**src/rtl/attack_controller.sv**
```systemverilog
// Attack state machine: wind-up/active/recover phases on game ticks,
// one hit per attack, one-deep press queue during recovery.
//
// Ports:
//   clk          system clock (single domain)
//   reset        asynchronous active-low reset
//   tick         one-cycle game-tick enable
//   btn_light    light-attack button level
//   btn_heavy    heavy-attack button level
//   in_hitrange  opponent inside hit range
//   freeze       round over, attacks disabled
//   attack_state 000 idle, 001 light wind-up, 010 light active,
//                011 heavy wind-up, 100 heavy active, 101 recover
//   busy         high whenever attack_state != 000
//   hit_valid    one-cycle landed-hit strobe
//   hit_damage   damage qualified by hit_valid, 0 otherwise
//   hit_count    landed hits since reset, saturating at 255
module attack_controller #(
    parameter int         LIGHT_WINDUP  = 1,
    parameter int         LIGHT_ACTIVE  = 2,
    parameter int         LIGHT_RECOVER = 2,
    parameter int         HEAVY_WINDUP  = 3,
    parameter int         HEAVY_ACTIVE  = 2,
    parameter int         HEAVY_RECOVER = 4,
    parameter logic [3:0] LIGHT_DMG     = 4'd2,
    parameter logic [3:0] HEAVY_DMG     = 4'd5
) (
    input  logic       clk,
    input  logic       reset,
    input  logic       tick,
    input  logic       btn_light,
    input  logic       btn_heavy,
    input  logic       in_hitrange,
    input  logic       freeze,
    output logic [2:0] attack_state,
    output logic       busy,
    output logic       hit_valid,
    output logic [3:0] hit_damage,
    output logic [7:0] hit_count
);

    typedef enum logic [2:0] {
        S_IDLE  = 3'b000,
        S_LWIND = 3'b001,
        S_LACT  = 3'b010,
        S_HWIND = 3'b011,
        S_HACT  = 3'b100,
        S_REC   = 3'b101
    } state_t;

    // Phase counter is loaded with (length - 1) and counts down;
    // the phase ends on the tick that finds it at zero.
    localparam logic [3:0] LW_LD = 4'(LIGHT_WINDUP - 1);
    localparam logic [3:0] LA_LD = 4'(LIGHT_ACTIVE - 1);
    localparam logic [3:0] LR_LD = 4'(LIGHT_RECOVER - 1);
    localparam logic [3:0] HW_LD = 4'(HEAVY_WINDUP - 1);
    localparam logic [3:0] HA_LD = 4'(HEAVY_ACTIVE - 1);
    localparam logic [3:0] HR_LD = 4'(HEAVY_RECOVER - 1);

    state_t     state_q, state_d;
    logic [3:0] cnt_q, cnt_d;
    logic       q_valid_q, q_valid_d;
    logic       q_heavy_q, q_heavy_d;
    logic       hit_done_q, hit_done_d;
    logic       prev_light_q, prev_heavy_q;

    logic       press_l, press_h;
    logic       rq_valid, rq_heavy;
    logic       hit_fire;
    logic [3:0] hit_dmg;

    assign press_l = btn_light & ~prev_light_q;
    assign press_h = btn_heavy & ~prev_heavy_q;

    // Queue contents including this tick's press: heavy replaces
    // anything, light never replaces a queued heavy.
    assign rq_heavy = press_h | (q_valid_q & q_heavy_q);
    assign rq_valid = press_h | press_l | q_valid_q;

    assign hit_fire = tick & ~freeze & in_hitrange & ~hit_done_q &
                      ((state_q == S_LACT) | (state_q == S_HACT));
    assign hit_dmg  = (state_q == S_HACT) ? HEAVY_DMG : LIGHT_DMG;

    always_comb begin
        state_d    = state_q;
        cnt_d      = cnt_q;
        q_valid_d  = q_valid_q;
        q_heavy_d  = q_heavy_q;
        hit_done_d = hit_done_q | hit_fire;
        if (tick) begin
            if (freeze) begin
                state_d    = S_IDLE;
                cnt_d      = 4'd0;
                q_valid_d  = 1'b0;
                q_heavy_d  = 1'b0;
                hit_done_d = 1'b0;
            end else begin
                unique case (state_q)
                    S_IDLE: begin
                        if (press_h) begin
                            state_d    = S_HWIND;
                            cnt_d      = HW_LD;
                            hit_done_d = 1'b0;
                        end else if (press_l) begin
                            state_d    = S_LWIND;
                            cnt_d      = LW_LD;
                            hit_done_d = 1'b0;
                        end
                    end
                    S_LWIND: begin
                        if (cnt_q == 4'd0) begin
                            state_d = S_LACT;
                            cnt_d   = LA_LD;
                        end else begin
                            cnt_d = cnt_q - 4'd1;
                        end
                    end
                    S_LACT: begin
                        if (cnt_q == 4'd0) begin
                            state_d = S_REC;
                            cnt_d   = LR_LD;
                        end else begin
                            cnt_d = cnt_q - 4'd1;
                        end
                    end
                    S_HWIND: begin
                        if (cnt_q == 4'd0) begin
                            state_d = S_HACT;
                            cnt_d   = HA_LD;
                        end else begin
                            cnt_d = cnt_q - 4'd1;
                        end
                    end
                    S_HACT: begin
                        if (cnt_q == 4'd0) begin
                            state_d = S_REC;
                            cnt_d   = HR_LD;
                        end else begin
                            cnt_d = cnt_q - 4'd1;
                        end
                    end
                    S_REC: begin
                        if (cnt_q != 4'd0) begin
                            cnt_d     = cnt_q - 4'd1;
                            q_valid_d = rq_valid;
                            q_heavy_d = rq_heavy;
                        end else if (rq_valid) begin
                            // chain straight into the queued attack
                            state_d    = rq_heavy ? S_HWIND : S_LWIND;
                            cnt_d      = rq_heavy ? HW_LD : LW_LD;
                            q_valid_d  = 1'b0;
                            q_heavy_d  = 1'b0;
                            hit_done_d = 1'b0;
                        end else begin
                            state_d = S_IDLE;
                            cnt_d   = 4'd0;
                        end
                    end
                    default: begin
                        state_d = S_IDLE;
                        cnt_d   = 4'd0;
                    end
                endcase
            end
        end
    end

    always_ff @(posedge clk or negedge reset) begin
        if (!reset) begin
            state_q      <= S_IDLE;
            cnt_q        <= 4'd0;
            q_valid_q    <= 1'b0;
            q_heavy_q    <= 1'b0;
            hit_done_q   <= 1'b0;
            // held buttons must not register as presses after reset
            prev_light_q <= 1'b1;
            prev_heavy_q <= 1'b1;
            busy         <= 1'b0;
            hit_valid    <= 1'b0;
            hit_damage   <= 4'd0;
            hit_count    <= 8'd0;
        end else begin
            state_q    <= state_d;
            cnt_q      <= cnt_d;
            q_valid_q  <= q_valid_d;
            q_heavy_q  <= q_heavy_d;
            hit_done_q <= hit_done_d;
            busy       <= (state_d != S_IDLE);
            hit_valid  <= hit_fire;
            hit_damage <= hit_fire ? hit_dmg : 4'd0;
            if (hit_fire && hit_count != 8'hff)
                hit_count <= hit_count + 8'd1;
            if (tick) begin
                prev_light_q <= btn_light;
                prev_heavy_q <= btn_heavy;
            end
        end
    end

    assign attack_state = state_q;

endmodule
```
**config.mk**
```make
export PLATFORM = ihp-sg13g2
export DESIGN_NAME = attack_controller
export DESIGN_NICKNAME = d
export VERILOG_FILES = /design/src/rtl/attack_controller.sv
export SDC_FILE = /design/constraint.sdc
export NUM_CORES = 1
export LEC_CHECK = 0
export BUFFER_PORTS_ARGS = -buffer_cell sg13g2_buf_2
export CAP_MARGIN = 20
export CORE_MARGIN = 25
export CORE_UTILIZATION = 38
export CTS_CLUSTER_SIZE = 7
export DETAILED_ROUTE_END_ITERATION = 16
export GPL_ROUTABILITY_DRIVEN = 0
export PLACE_DENSITY_LB_ADDON = 0.15
export SLEW_MARGIN = 30
export SYNTH_ARGS = -nofsm -noshare
export SYNTH_HDL_FRONTEND = slang
export SYNTH_SLANG_ARGS = --single-unit
```
**constraint.sdc**
```tcl
create_clock -name clk -period 1.5 [get_ports clk]
set_input_delay 0.075 -clock clk [delete_from_list [all_inputs] [get_ports clk]]
set_output_delay 0.075 -clock clk [all_outputs]
set_load 0.005 [all_outputs]
```
# Word level (Yosys, flattened, before mapping)

Cells that the tools add are included.

Flip-flop bits (word level): 25
Latch bits: 0
Memory bits (writable): 0
Memory bits (read-only): 0
Bits of input ports: 7
Output and inout bits: 17
Word-level logic and storage cells: 83
Memories: 0

$add $sub $neg: 2
$mul: 0
Div/mod/pow operators: 0
Magnitude comparators: 0
Equality and inequality tests: 7
Shift-type cells: 0
Multiplexer cells: 36
Bitwise logic cells: 16
Reductions and logical operators: 11

Operator list:

| operator                                            | count |
|---|---|
| two-way mux 3 bit                                   | 10 |
| two-way mux 4 bit                                   | 6 |
| case mux 4 bit (4 select lines)                     | 1 |
| case mux 3 bit (5 select lines)                     | 1 |
| two-way mux 1 bit                                   | 13 |
| adder 8 x 1 -> 8 bit, second input constant         | 1 |
| two-way mux 2 bit                                   | 4 |
| != test 8 bit, second input constant                | 1 |
| AND 1 bit                                           | 7 |
| equality test 3 x 2 -> 1 bit, second input constant | 2 |
| equality test 3 bit, second input constant          | 2 |
| nonzero test 3 bit                                  | 2 |
| bitwise OR 1 bit                                    | 5 |
| zero test 4 bit                                     | 1 |
| != test 4 bit, second input constant                | 1 |
| inverter 1 bit                                      | 4 |
| nonzero test 4 bit                                  | 1 |
| subtractor 4 x 1 -> 4 bit, second input constant    | 1 |
| equality test 3 x 1 -> 1 bit, second input constant | 1 |
| zero test 3 bit                                     | 1 |
| AND reduction 3 bit                                 | 1 |
| OR reduction 3 bit                                  | 1 |
| case mux 1 bit (2 select lines)                     | 1 |
| AND reduction 2 bit                                 | 1 |
| 3 further kinds                                     | 3 |

# Depth between registers and ports, before layout

Gate-level depths: netlist of run 1.

Depth in word-level cells: 11
Gate-level depth with buffers: 7
Gate-level depth less buffers: 5

# Least setup slack after synthesis of run 1

No wires, ideal clock.

Kind: reg2reg
Start: register state_q[1], in the netlist attack_state[1]
End: register hit_count[6]
Library setup time: 0.118 ns
Data arrival time: 0.965 ns
Data required time: 1.382 ns
Slack: 0.417 ns
Cell stages (with the launch flop): 8
Path buffers: 2
Clock period less this slack: 1.083 ns
Cells stage by stage: dfrbpq_1 -> buf_4 -> nand2b_1 -> o21ai_1 -> and2_1 -> buf_8 -> nand4_1 -> mux2_1

Longest elaborated chain between the ends: 4
Elaborated cells on any way between the ends: 5

RTL lines:

| item                                                                | RTL line | source |
|---|---|---|
| from (decl)                                                         | 60       | `state_t state_q, state_d;` |
| from (signal assigned)                                              | 183      | `state_q <= state_d;` |
| equality test 3 x 2 -> 1 bit or equality test 3 bit (tied branches) | 81       | `((state_q == S_LACT) \| (state_q == S_HACT));` |
| bitwise OR 1 bit (*)                                                | 81       |  |
| AND 1 bit (*)                                                       | 80       | `assign hit_fire = tick & ~freeze & in_hitrange & ~hit_done_q &` |
| named net hit_fire                                                  | 69       | `logic hit_fire;` |
| logical AND 1 bit (*)                                               | 191      | `if (hit_fire && hit_count != 8'hff)` |
| to (signal assigned)                                                | 192      | `hit_count <= hit_count + 8'd1;` |
| to (decl)                                                           | 39       | `output logic [7:0] hit_count` |

Mark *: on every way through the listed nets, which the timed path passes. The rest lies on a longest branch.
A chain may end at the register's enable or synchronous reset.

# Worst setup path in the final report of run 1

Start: register state_q[2], in the netlist attack_state[2]
End: register cnt_q[0]

Longest elaborated chain between the ends: 4
Elaborated cells on any way between the ends: 11

RTL lines:

| item                                                                         | RTL line | source |
|---|---|---|
| equality test 3 x 2 -> 1 bit or equality test 3 x 1 -> 1 bit (tied branches) | 98       | `unique case (state_q)` |
| OR reduction 3 bit (no source line)                                          | --       |  |
| case mux 4 bit (4 select lines)                                              | 98       |  |
| two-way mux 4 bit                                                            | 91       | `if (freeze) begin` |
| to (signal assigned)                                                         | 184      | `cnt_q <= cnt_d;` |
| to (decl)                                                                    | 61       | `logic [3:0] cnt_q, cnt_d;` |

Several ways; a longest one is shown, not always the timed one.

==> results by group, run 1 <==
Run status
  • Outcome: completed

Setup path
  • CP Cell Sequence: buf_1, nor3_1, nand2_1, o21ai_1, nand3b_1, nand2_1
  • Crit path kind: reg2reg
  • Delay-heaviest family, CP: simple AND/OR/NAND/NOR gates
  • CP Max Fanout: 6
  • CP most frequent cell: nand2_1
  • CP startpoint kind: register
  • Crit path required time: 1.58 ns
  • Slowest Stage Delay on Critical Path: about 0.27 ns
  • WP buf/inv: 1
  • CP max-delay cell: o21ai_1
  • Critical Path End Type: register
  • Critical Path AT: 1.28 ns

Route
  • Residual DRC count: 0
  • Final WL: ~4.4 mm
  • Top layer in use: Metal5
  • Via count: 1131
  • Starting DRT DRC Count: 55
  • WL Metal2: 2.314 mm
  • Via density: 6.318
  • Final ANT Viol Nets: 0
  • Metal3 Wirelength: 1.991 mm
  • Total length of routed Metal4 wires: between 100 and 150 um
  • Wire length per cell: 24.69 um
  • TritonRoute pass-1 iters: 4

Pwr
  • Gate power share: 28.4%
  • P_sw: 526.6 uW
  • Peak VDD IR: around 5 mV
  • Clock power share: 13.4%
  • Pwr per Cell Area: about 720 mW/mm^2
  • Sequential Power Share: 58.2%
  • Leakage power: 0.2166 uW
  • Sw Share: 27.68%
  • Cell Int Power: 1375 uW

Yosys
  • Synth top area share: 48.40%
  • Synth area leader: dfrbpq_1
  • Syn. warnings: 1
  • Mapped cell area: ~0.0024 mm^2
  • Share of the yosys chip area belonging to registers: 48.40%
  • Library cells used by synthesis: 32
  • Post-Syn Area per Cell: roughly 16 um^2
  • Cell count after synthesis: 152
  • Area contributors post-synth: dfrbpq_1 (48%), o21ai_1 (6.0%), nand2_1 (4.2%)
  • Post-synthesis register bit count: 24
  • Syn nets: 159

Timing
  • Max Clk Rate: 0.8345 GHz
  • Fin Clk Skew: roughly 0.0028 ns
  • Least-Margin Pin Slew: 0.2738 ns
  • RSZ-0062 raised after global routing: false
  • Final hold viol count: 0
  • Max-fanout violation count: 0
  • Tmin final: 1.198 ns
  • Max Slew Vio Count: 0
  • Setup violations, final: 0
  • Hold_ws: roughly 0.022 ns
  • Worst relative slew slack: 89.08%
  • Fin Setup TNS: 0 ns
  • Final period util: around four fifths

GRT
  • Vias in the first global route: 1137
  • Largest net degree at the start of global routing: 9
  • Gr ovfl total: 0
  • Total global-route track usage: 3.655%
  • Antenna violations before repair: 0
  • First-pass GRT wire length: 7.020 mm

Placed design
  • Detailed Place HPWL: approximately 3.5 mm
  • # port buffers: 22

Clock network
  • Clk buf depth: 2
  • Post-CTS Setup Bufs: 0
  • Max H-tree Level: 2
  • Root Driver: buf_4
  • Clock-pin slew on the worst setup and hold paths: 0.05 ns
  • TritonCTS Buffers: 5
  • Hold-fix buffers, CTS: 0
  • Clk Latency, worst-skew pair: 0.19 ns
  • CTS tree: built
  • CTS Sinks: 24
  • PostCTS Resize Cnt: 0

Layout
  • # diodes: 0
  • Most frequent cells in the layout: dfrbpq_1 (24), buf_2 (22), o21ai_1 (16)
  • Fillcell total: 381
  • Layout area overhead: 8.738%
  • Share of cells above drive strength 1: 17.88%
  • Final net count: 188
  • Commonest non-fill, non-tap cell in the layout: dfrbpq_1

Floorplan
  • Tap cells: 0
  • I/O pins: 24
  • Die W: 130.0 um
  • Die Ht: between 100 and 150 um
  • Starting Density: approximately two fifths
  • Die area: 0.01689 mm^2
  • Cell Rows: 20
  • Core outline area: 0.005988 mm^2

Worst hold path
  • Hold Crit Class: in2reg

Run
  • Max-cap violations: 0
## through the flow
stage	instance area [um^2]	power (uW)	util (%)	setup WS [ns]	cells
finish	2642	1902	44.12	0.3017	179
global route	2642	2019	44.12	0.1364	179
CTS	2642	1916	44.12	0.2764	179
detailed placement	2569	1659	42.91	0.2946	174
global placement	2569	1653	42.91	0.2990	174
floorplan	2429	1490	-	0.4169	152
## Yosys cell counts
library cell / instances
or2_2: 2
nand2b_2: 1
nor4_2: 2
and4_1: 1
and3_1: 1
inv_1: 13
and2_1: 5
mux2_1: 1
nand2b_1: 4
a21o_1: 1
xor2_1: 2
nand3b_1: 2
nand4_1: 4
or4_1: 1
xnor2_1: 4
or3_1: 2
o21ai_1: 16
nand3_1: 4
a221oi_1: 3
nor2_1: 12
buf_1: 3
buf_2: 2
buf_4: 1
nor4_1: 1
buf_8: 3
nor2b_1: 4
tielo: 1
dfrbpq_1: 24
a22oi_1: 6
a21oi_1: 6
nor3_1: 6
nand2_1: 14
## kinds of logic (layout without fill, tap and decap cells)
logic type / Yosys count / in the layout / synth area share (%)
and+or+nand+nor: 66 / 66 / 25.69
other: 1 / 1 / 0.2988
xor gates and xnor gates: 6 / 6 / 3.585
muxes: 1 / 1 / 0.7469
DFF: 24 / 24 / 48.40
AOI/OAI and AO/OA: 32 / 32 / 13.21
buffers and inverters: 22 / 49 / 8.066
## cell type report
class / count / area, um^2 / share of cell area (%)
sequential: 24 / 1176 / 44.51
multi-input combinational: 105 / 1051 / 39.77
tie: 1 / 7.258 / 0.2747
clock buffer: 5 / 72.58 / 2.747
inverter: 13 / 70.76 / 2.679
timing repair buffer: 31 / 264.9 / 10.03
## power by group through the flow
stage / Sequential [uW] / Clock (uW) / Combinational [uW]
final: 1110 / 254 / 540
after global routing: 1120 / 288 / 611
after detailed placement: 1120 / 0 / 539
after CTS: 1110 / 265 / 542
after floorplan: 1100 / 0 / 393
after global placement: 1120 / 0 / 536
## worst paths after layout
check | from | endpoint | slack [ns] | cells past startpoint
min in group asynchronous | reset | cnt_q[1] | 0.11 | 1
setup reg to reg | attack_state[2] | cnt_q[0] | 0.30 | 6
max in group asynchronous | reset | hit_damage[0] | 1.09 | 2
hold / removal | btn_light | prev_light_q | 0.02 | 2
hold reg to reg | hit_count[4] | hit_count[4] | 0.29 | 1
setup / recovery | attack_state[2] | cnt_q[0] | 0.30 | 6
## flip-flops by register name, indices dropped and copies added (netlist names)
name	cells
cnt_q	4
hit_done_q	1
q_heavy_q	1
prev_light_q	1
q_valid_q	1
hit_damage	2
busy	1
attack_state	3
prev_heavy_q	1
hit_count	8
hit_valid	1
## layer usage
| layer | track usage, % | up-vias |
|---|---|---|
| Metal5 | 0 | - |
| Metal4 | 0 | 2 |
| Metal3 | 6.081 | 20 |
| Metal2 | 8.836 | 517 |
| Metal1 | - | 592 |
## worst reg2reg max path, stage delays in order, from the launching register on
cell and delay (ns):
dfrbpq_1 0.20, buf_1 0.12, nor3_1 0.19, nand2_1 0.12, o21ai_1 0.27, nand3b_1 0.14, nand2_1 0.04
Power figures use the tool's default switching activity.
==> run 2: changes to the inputs <==
clock period = 1.1 ns   (was 1.5 ns; I/O delays follow)
==> results by group, run 2 (synthesis results as in run 1) <==
Timing
  • Worst relative slew slack: 90.97%
  • Final period util: 94.42%
  • Max-fanout violation count: 0
  • Least-Margin Pin Slew: around 0.23 ns
  • Max Clk Rate: 0.9628 GHz
  • Max Slew Vio Count: 0
  • Fin Clk Skew: 0.004894 ns
  • Tmin final: 1.039 ns
  • Fin Setup TNS: 0 ns
  • Setup violations, final: 0
  • Final hold viol count: 0

GRT
  • GR Metal4 Demand/Resource: 0%
  • Largest net degree at the start of global routing: 9
  • First-pass GRT wire length: 7.279 mm
  • Antenna violations before repair: 0
  • Vias in the first global route: 1221
  • Metal2 GRT Util: 9.312%
  • Grt Metal3 use: around 6.1%
  • Gr ovfl total: 0
  • Busiest grt layer: Metal2
  • Total global-route track usage: under 10%

Clock network
  • TritonCTS Buffers: 5
  • Clk buf depth: 2
  • Clk Latency, worst-skew pair: 0.19 ns
  • CTS Sinks: 24
  • CTS tree: built
  • Root Driver: buf_4
  • Clock-pin slew on the worst setup and hold paths: 0.05 ns
  • Max H-tree Level: 2

Pwr
  • Peak VDD IR: 8.307 mV
  • Total Power: 2693 uW
  • Leakage power: 0.2057 uW
  • Pwr per Cell Area: 953.7 mW/mm^2

Route
  • Starting DRT DRC Count: roughly 50
  • Final ANT Viol Nets: 0
  • TritonRoute pass-1 iters: 4
  • Final WL: 4.639 mm
  • Wire length per cell: 23.43 um
  • Via density: 5.939
  • Residual DRC count: 0
  • Via count: 1176

Layout
  • Final net count: 207
  • Layout area overhead: 16.21%
  • Commonest non-fill, non-tap cell in the layout: buf_2
  • Largest register FFs: 8
  • Biggest register: hit_count
  • Most frequent cells in the layout: buf_2 (27), buf_1 (22), dfrbpq_1 (19)
  • Register area: 0.001185 mm^2
  • Footprint of the multi-input gates: 0.001067 mm^2
  • Share of cells above drive strength 1: 23.23%
  • # diodes: 0
  • Final non-filler cell total: slightly below 200
  • Fillcell total: approximately 380

Setup path
  • Critical Path End Type: register
  • Crit path kind: reg2reg
  • CP startpoint kind: register
  • CP Max Fanout: 6
  • Crit path required time: about 1.2 ns
  • Critical Path AT: roughly 1.1 ns

Run
  • Max-cap violations: 0

Floorplan
  • I/O pins: 24
  • Cell Rows: 20
  • Core outline area: 0.005988 mm^2
  • Die area: around 0.017 mm^2
  • Starting Density: 40.58%
  • Die Ht: between 100 and 150 um
  • Tap cells: 0
  • Die W: between 100 and 150 um

Placed design
  • Post-placement cell count: 188
  • Detailed Place HPWL: 3.678 mm
  • # port buffers: 22

Worst hold path
  • Hold Crit Class: in2reg

Run status
  • Outcome: completed
## run 2: cell count changes in the layout (fill, tap and decap cells not counted), sizes merged
| cell | delta |
|---|---|
| buf | +18 |
| dlygate4sd3 | +1 |
## run 2: critical path, stage by stage, from the launching register on
cell      delay (ns)
dfrbpq_2        0.21
nor4_2          0.22
buf_1           0.12
nor3_1          0.04
o21ai_1         0.08
nand3_1         0.10
or3_1           0.16
## run 2: worst paths after layout
kind	from	end	slack (ns)	cells after the start
setup reg to reg	cnt_q[1]	busy	0.06	6
min in group asynchronous	reset	cnt_q[1]	0.09	1
hold / removal	btn_heavy	prev_heavy_q	0.02	2
max in group asynchronous	reset	hit_damage[0]	0.71	2
setup / recovery	cnt_q[1]	busy	0.06	6
hold reg to reg	hit_count[4]	hit_count[4]	0.30	1
## run 2: stage by stage
stage	instance area, um^2	hold WS, ns	util [%]	setup WS, ns
6_report	2823	0.01828	47.15	0.06136
5_1_grt	2823	0.007979	47.15	-0.007901
4_1_cts	2763	0.01060	46.15	0.01547
3_5_place_dp	2674	0.2093	44.67	0.02612
3_3_place_gp	2674	0.1950	44.67	0.03164
2_1_floorplan	2429	0.1271	-	0.01695
## run 2: cell type report
type	instances	area share, %
flip-flops and latches	24	41.97
multi-input cells	105	37.79
repair buffers	50	14.91
clock buffers	5	2.571
inverters	13	2.506
tie cells	1	0.2571
## run 2: per-layer routing
metal   vias to the layer above  routed length, um  share of wire (%)
Metal1                      634                  -                  -
Metal4                        0                160                3.4
Metal2                      509               2535                 55
Metal3                       33               1943                 42
Metal5                        -                  0                  0
## run 2: timing repair
| action | CTS | global route |
|---|---|---|
| resized for setup | 0 | 11 |
| hold buffers | 1 | 0 |
| setup buffers | 0 | 5 |
| endpoints found under the setup margin | 0 | 9 |
| hold endpoints to repair | 1 | 0 |
## run 2: report_power, final
group,total [uW],switching (uW),internal [uW]
Sequential,1520,101,1420
Clock,342,174,167
Combinational,831,462,369
==> run 3: changes to the inputs <==
ABC_AREA = 1   (was unset)
clock period = 0.9 ns   (was 1.1 ns; I/O delays follow)
==> results by group, run 3 <==
Floorplan
  • I/O pins: 24
  • Starting Density: 39.63%
  • Die area: roughly 0.016 mm^2
  • Core outline area: ~0.0058 mm^2
  • Die W: 128.1 um
  • Die Ht: 128.1 um
  • Cell Rows: 20
  • Tap cells: 0

Timing
  • Final hold viol count: 0
  • Worst setup margin: -0.1579 ns
  • RSZ-0062 raised after global routing: true
  • Fin Setup TNS: -1.090 ns
  • Final period util: 117.5%
  • Worst relative slew slack: 89.08%
  • Max-fanout violation count: 0
  • Setup violations, final: 12
  • Fin Clk Skew: 0.007201 ns
  • Max Clk Rate: between 0.9 and 1 GHz
  • Tmin final: between 1 and 1.5 ns
  • Max Slew Vio Count: 0
  • Least-Margin Pin Slew: around 0.27 ns

Yosys
  • Post-Syn Area per Cell: 14.56 um^2
  • Area contributors post-synth: dfrbpq_1 (51%), nand2_1 (11%), o21ai_1 (5.5%)
  • Mapped cell area: 0.002315 mm^2
  • Syn. warnings: 1
  • Top-count cell post-synth: nand2_1
  • Main combinational cell family by area after synthesis: simple AND/OR/NAND/NOR gates
  • Simple-gate share of the synthesized area: between 20% and 30%
  • Top_reg_cell synth: dfrbpq_1
  • Mux cell area share after synthesis: 0%
  • Library cells used by synthesis: 23
  • Compound-Gate Fraction of Synth Area: about a tenth
  • Synth top area share: 50.79%
  • XOR/XNOR Fraction of Synth Area: under 10%
  • Synth top cells by count: nand2_1 (36), dfrbpq_1 (24), inv_1 (17)
  • Post-synthesis register bit count: 24
  • Syn nets: 166
  • Synth area leader: dfrbpq_1
  • Share of the yosys chip area belonging to registers: around half
  • Cell count after synthesis: 159

GRT
  • Gr ovfl total: 0
  • Total global-route track usage: about 4.6%
  • First-pass GRT wire length: about 8.4 mm
  • Largest net degree at the start of global routing: 9
  • Vias in the first global route: 1385
  • Antenna violations before repair: 0

Layout
  • Layout area overhead: 40.99%
  • # diodes: 0
  • Most frequent cells in the layout: buf_1 (62), buf_2 (28), nand2_2 (21)
  • Biggest register: hit_count
  • Commonest non-fill, non-tap cell in the layout: buf_1
  • Share of cells above drive strength 1: 33.20%
  • Final net count: 262
  • Largest register FFs: 8
  • Design Area, Final: about 0.0033 mm^2

Pwr
  • Sequential Power Share: 47.0%
  • Gate power share: 40.9%
  • Peak VDD IR: 8.109 mV
  • Pwr per Cell Area: 1222 mW/mm^2
  • P_sw: 1208 uW
  • Total Power: 3990 uW
  • Leakage power: 0.1748 uW
  • Clock power share: 12.1%
  • Cell Int Power: 2782 uW
  • Sw Share: 30.27%

Placed design
  • # port buffers: 22
  • Detailed Place HPWL: 4.202 mm
  • Post-DP Area: a little under 0.003 mm^2
  • Place WS: -0.1631 ns

Setup path
  • Critical Path AT: roughly 1.1 ns
  • Critical Path End Type: register
  • Crit path from: hit_count[2]
  • Crit path required time: 0.96 ns
  • Worst R2R Setup Slack: -0.16 ns
  • CP startpoint kind: register
  • FF-to-FF Start: hit_count[2]
  • Reg2reg end: hit_count[4]
  • Register-to-Register Path Depth: 7
  • Crit path kind: reg2reg
  • CP Max Fanout: 8

Worst hold path
  • Hold Crit Class: in2async

Route
  • Wire length per cell: roughly 21 um
  • Final ANT Viol Nets: 0
  • Starting DRT DRC Count: 102
  • Residual DRC count: 0
  • Via density: about 5.2
  • TritonRoute pass-1 iters: 4
  • Final WL: 5.276 mm
  • Via count: approximately 1300

Clock network
  • Root Driver: buf_4
  • Clk Latency, worst-skew pair: between 0.15 and 0.2 ns
  • Clk buf depth: 2
  • Clock-pin slew on the worst setup and hold paths: 0.05 ns
  • TritonCTS Buffers: 5
  • CTS tree: built
  • CTS Sinks: 24
  • Max H-tree Level: 2

Run status
  • Failing checks: setup timing
  • Outcome: finished with violations

Run
  • Max-cap violations: 0
[run 3: cell count changes in the layout (fill, tap and decap cells not counted), sizes merged, moves of 3 or more]
| cell | previous run | this run |
|---|---|---|
| nor2 | 12 | 20 |
| buf | 54 | 98 |
| a22oi | 6 | 2 |
| nand2 | 14 | 37 |
| nand3 | 4 | 13 |
| nand2b | 5 | 0 |
| a221oi | 3 | 0 |
| nor4 | 3 | 0 |
| and2 | 5 | 1 |
| a21oi | 6 | 9 |
| nor3 | 6 | 2 |
| inv | 13 | 20 |
[run 3: worst max path at each step]
| stage | endpoint | slack (ns) | cells past startpoint |
|---|---|---|---|
| after floorplan | hit_count[1] | -0.16 | 8 |
| after global placement | hit_count[1] | -0.11 | 8 |
| after detailed placement | hit_count[1] | -0.16 | 8 |
| after CTS | hit_count[1] | -0.15 | 8 |
| after global routing | hit_count[2] | -0.24 | 8 |
| final | hit_count[4] | -0.16 | 7 |
[run 3: stage by stage]
| stage | util [%] | hold slack [ns] | instances |
|---|---|---|---|
| after floorplan | - | 0.1168 | 159 |
| after global placement | 50.99 | 0.1961 | 238 |
| after detailed placement | 50.99 | 0.1956 | 238 |
| after CTS | 55.12 | 0.02530 | 255 |
| after global routing | 55.87 | 0.01706 | 256 |
| final | 55.87 | 0.03907 | 256 |
[run 3: timing repair]
item	CTS	global route
hold buffers	2	0
endpoints found under the setup margin	14	19
setup buffers	8	1
hold endpoints to repair	2	0
pin swaps	10	10
resized for setup	19	12
[run 3: power groups by stage]
stage               logic [uW]  registers, uW  clock network (uW)
floorplan                  674           1900                   0
global placement          1350           1870                   0
detailed placement        1390           1890                   0
CTS                       1550           1870                 508
global route              1820           1890                 543
finish                    1630           1880                 483
[run 3: cell type report]
type,instances,area [um^2]
sequential,24,1190
multi-input combinational,111,1085
fill,362,2578
tie,1,7.258
timing repair buffer,92,758.4
clock buffer,8,94.35
inverter,20,128.8
[run 3: cells by family after synthesis]
group | count (synthesis)
buf+inv | 23
xor+xnor | 7
compound gates | 25
flops | 24
simple gates | 79
other cells | 1
[run 3: critical path: stages (launching register included)]
cell	delay (ns)
dfrbpq_2	0.19
nand3_1	0.12
nor2b_2	0.07
nand4_1	0.13
o21ai_1	0.15
buf_4	0.16
nand2_1	0.06
o21ai_1	0.05
[run 3: routing by layer]
metal | global-route usage, % | routed length (um) | up-vias
Metal5 | 0 | 0 | -
Metal2 | 12.16 | 2930 | 571
Metal3 | 6.980 | 2106 | 37
Metal4 | 0 | 239 | 0
Metal1 | - | - | 720
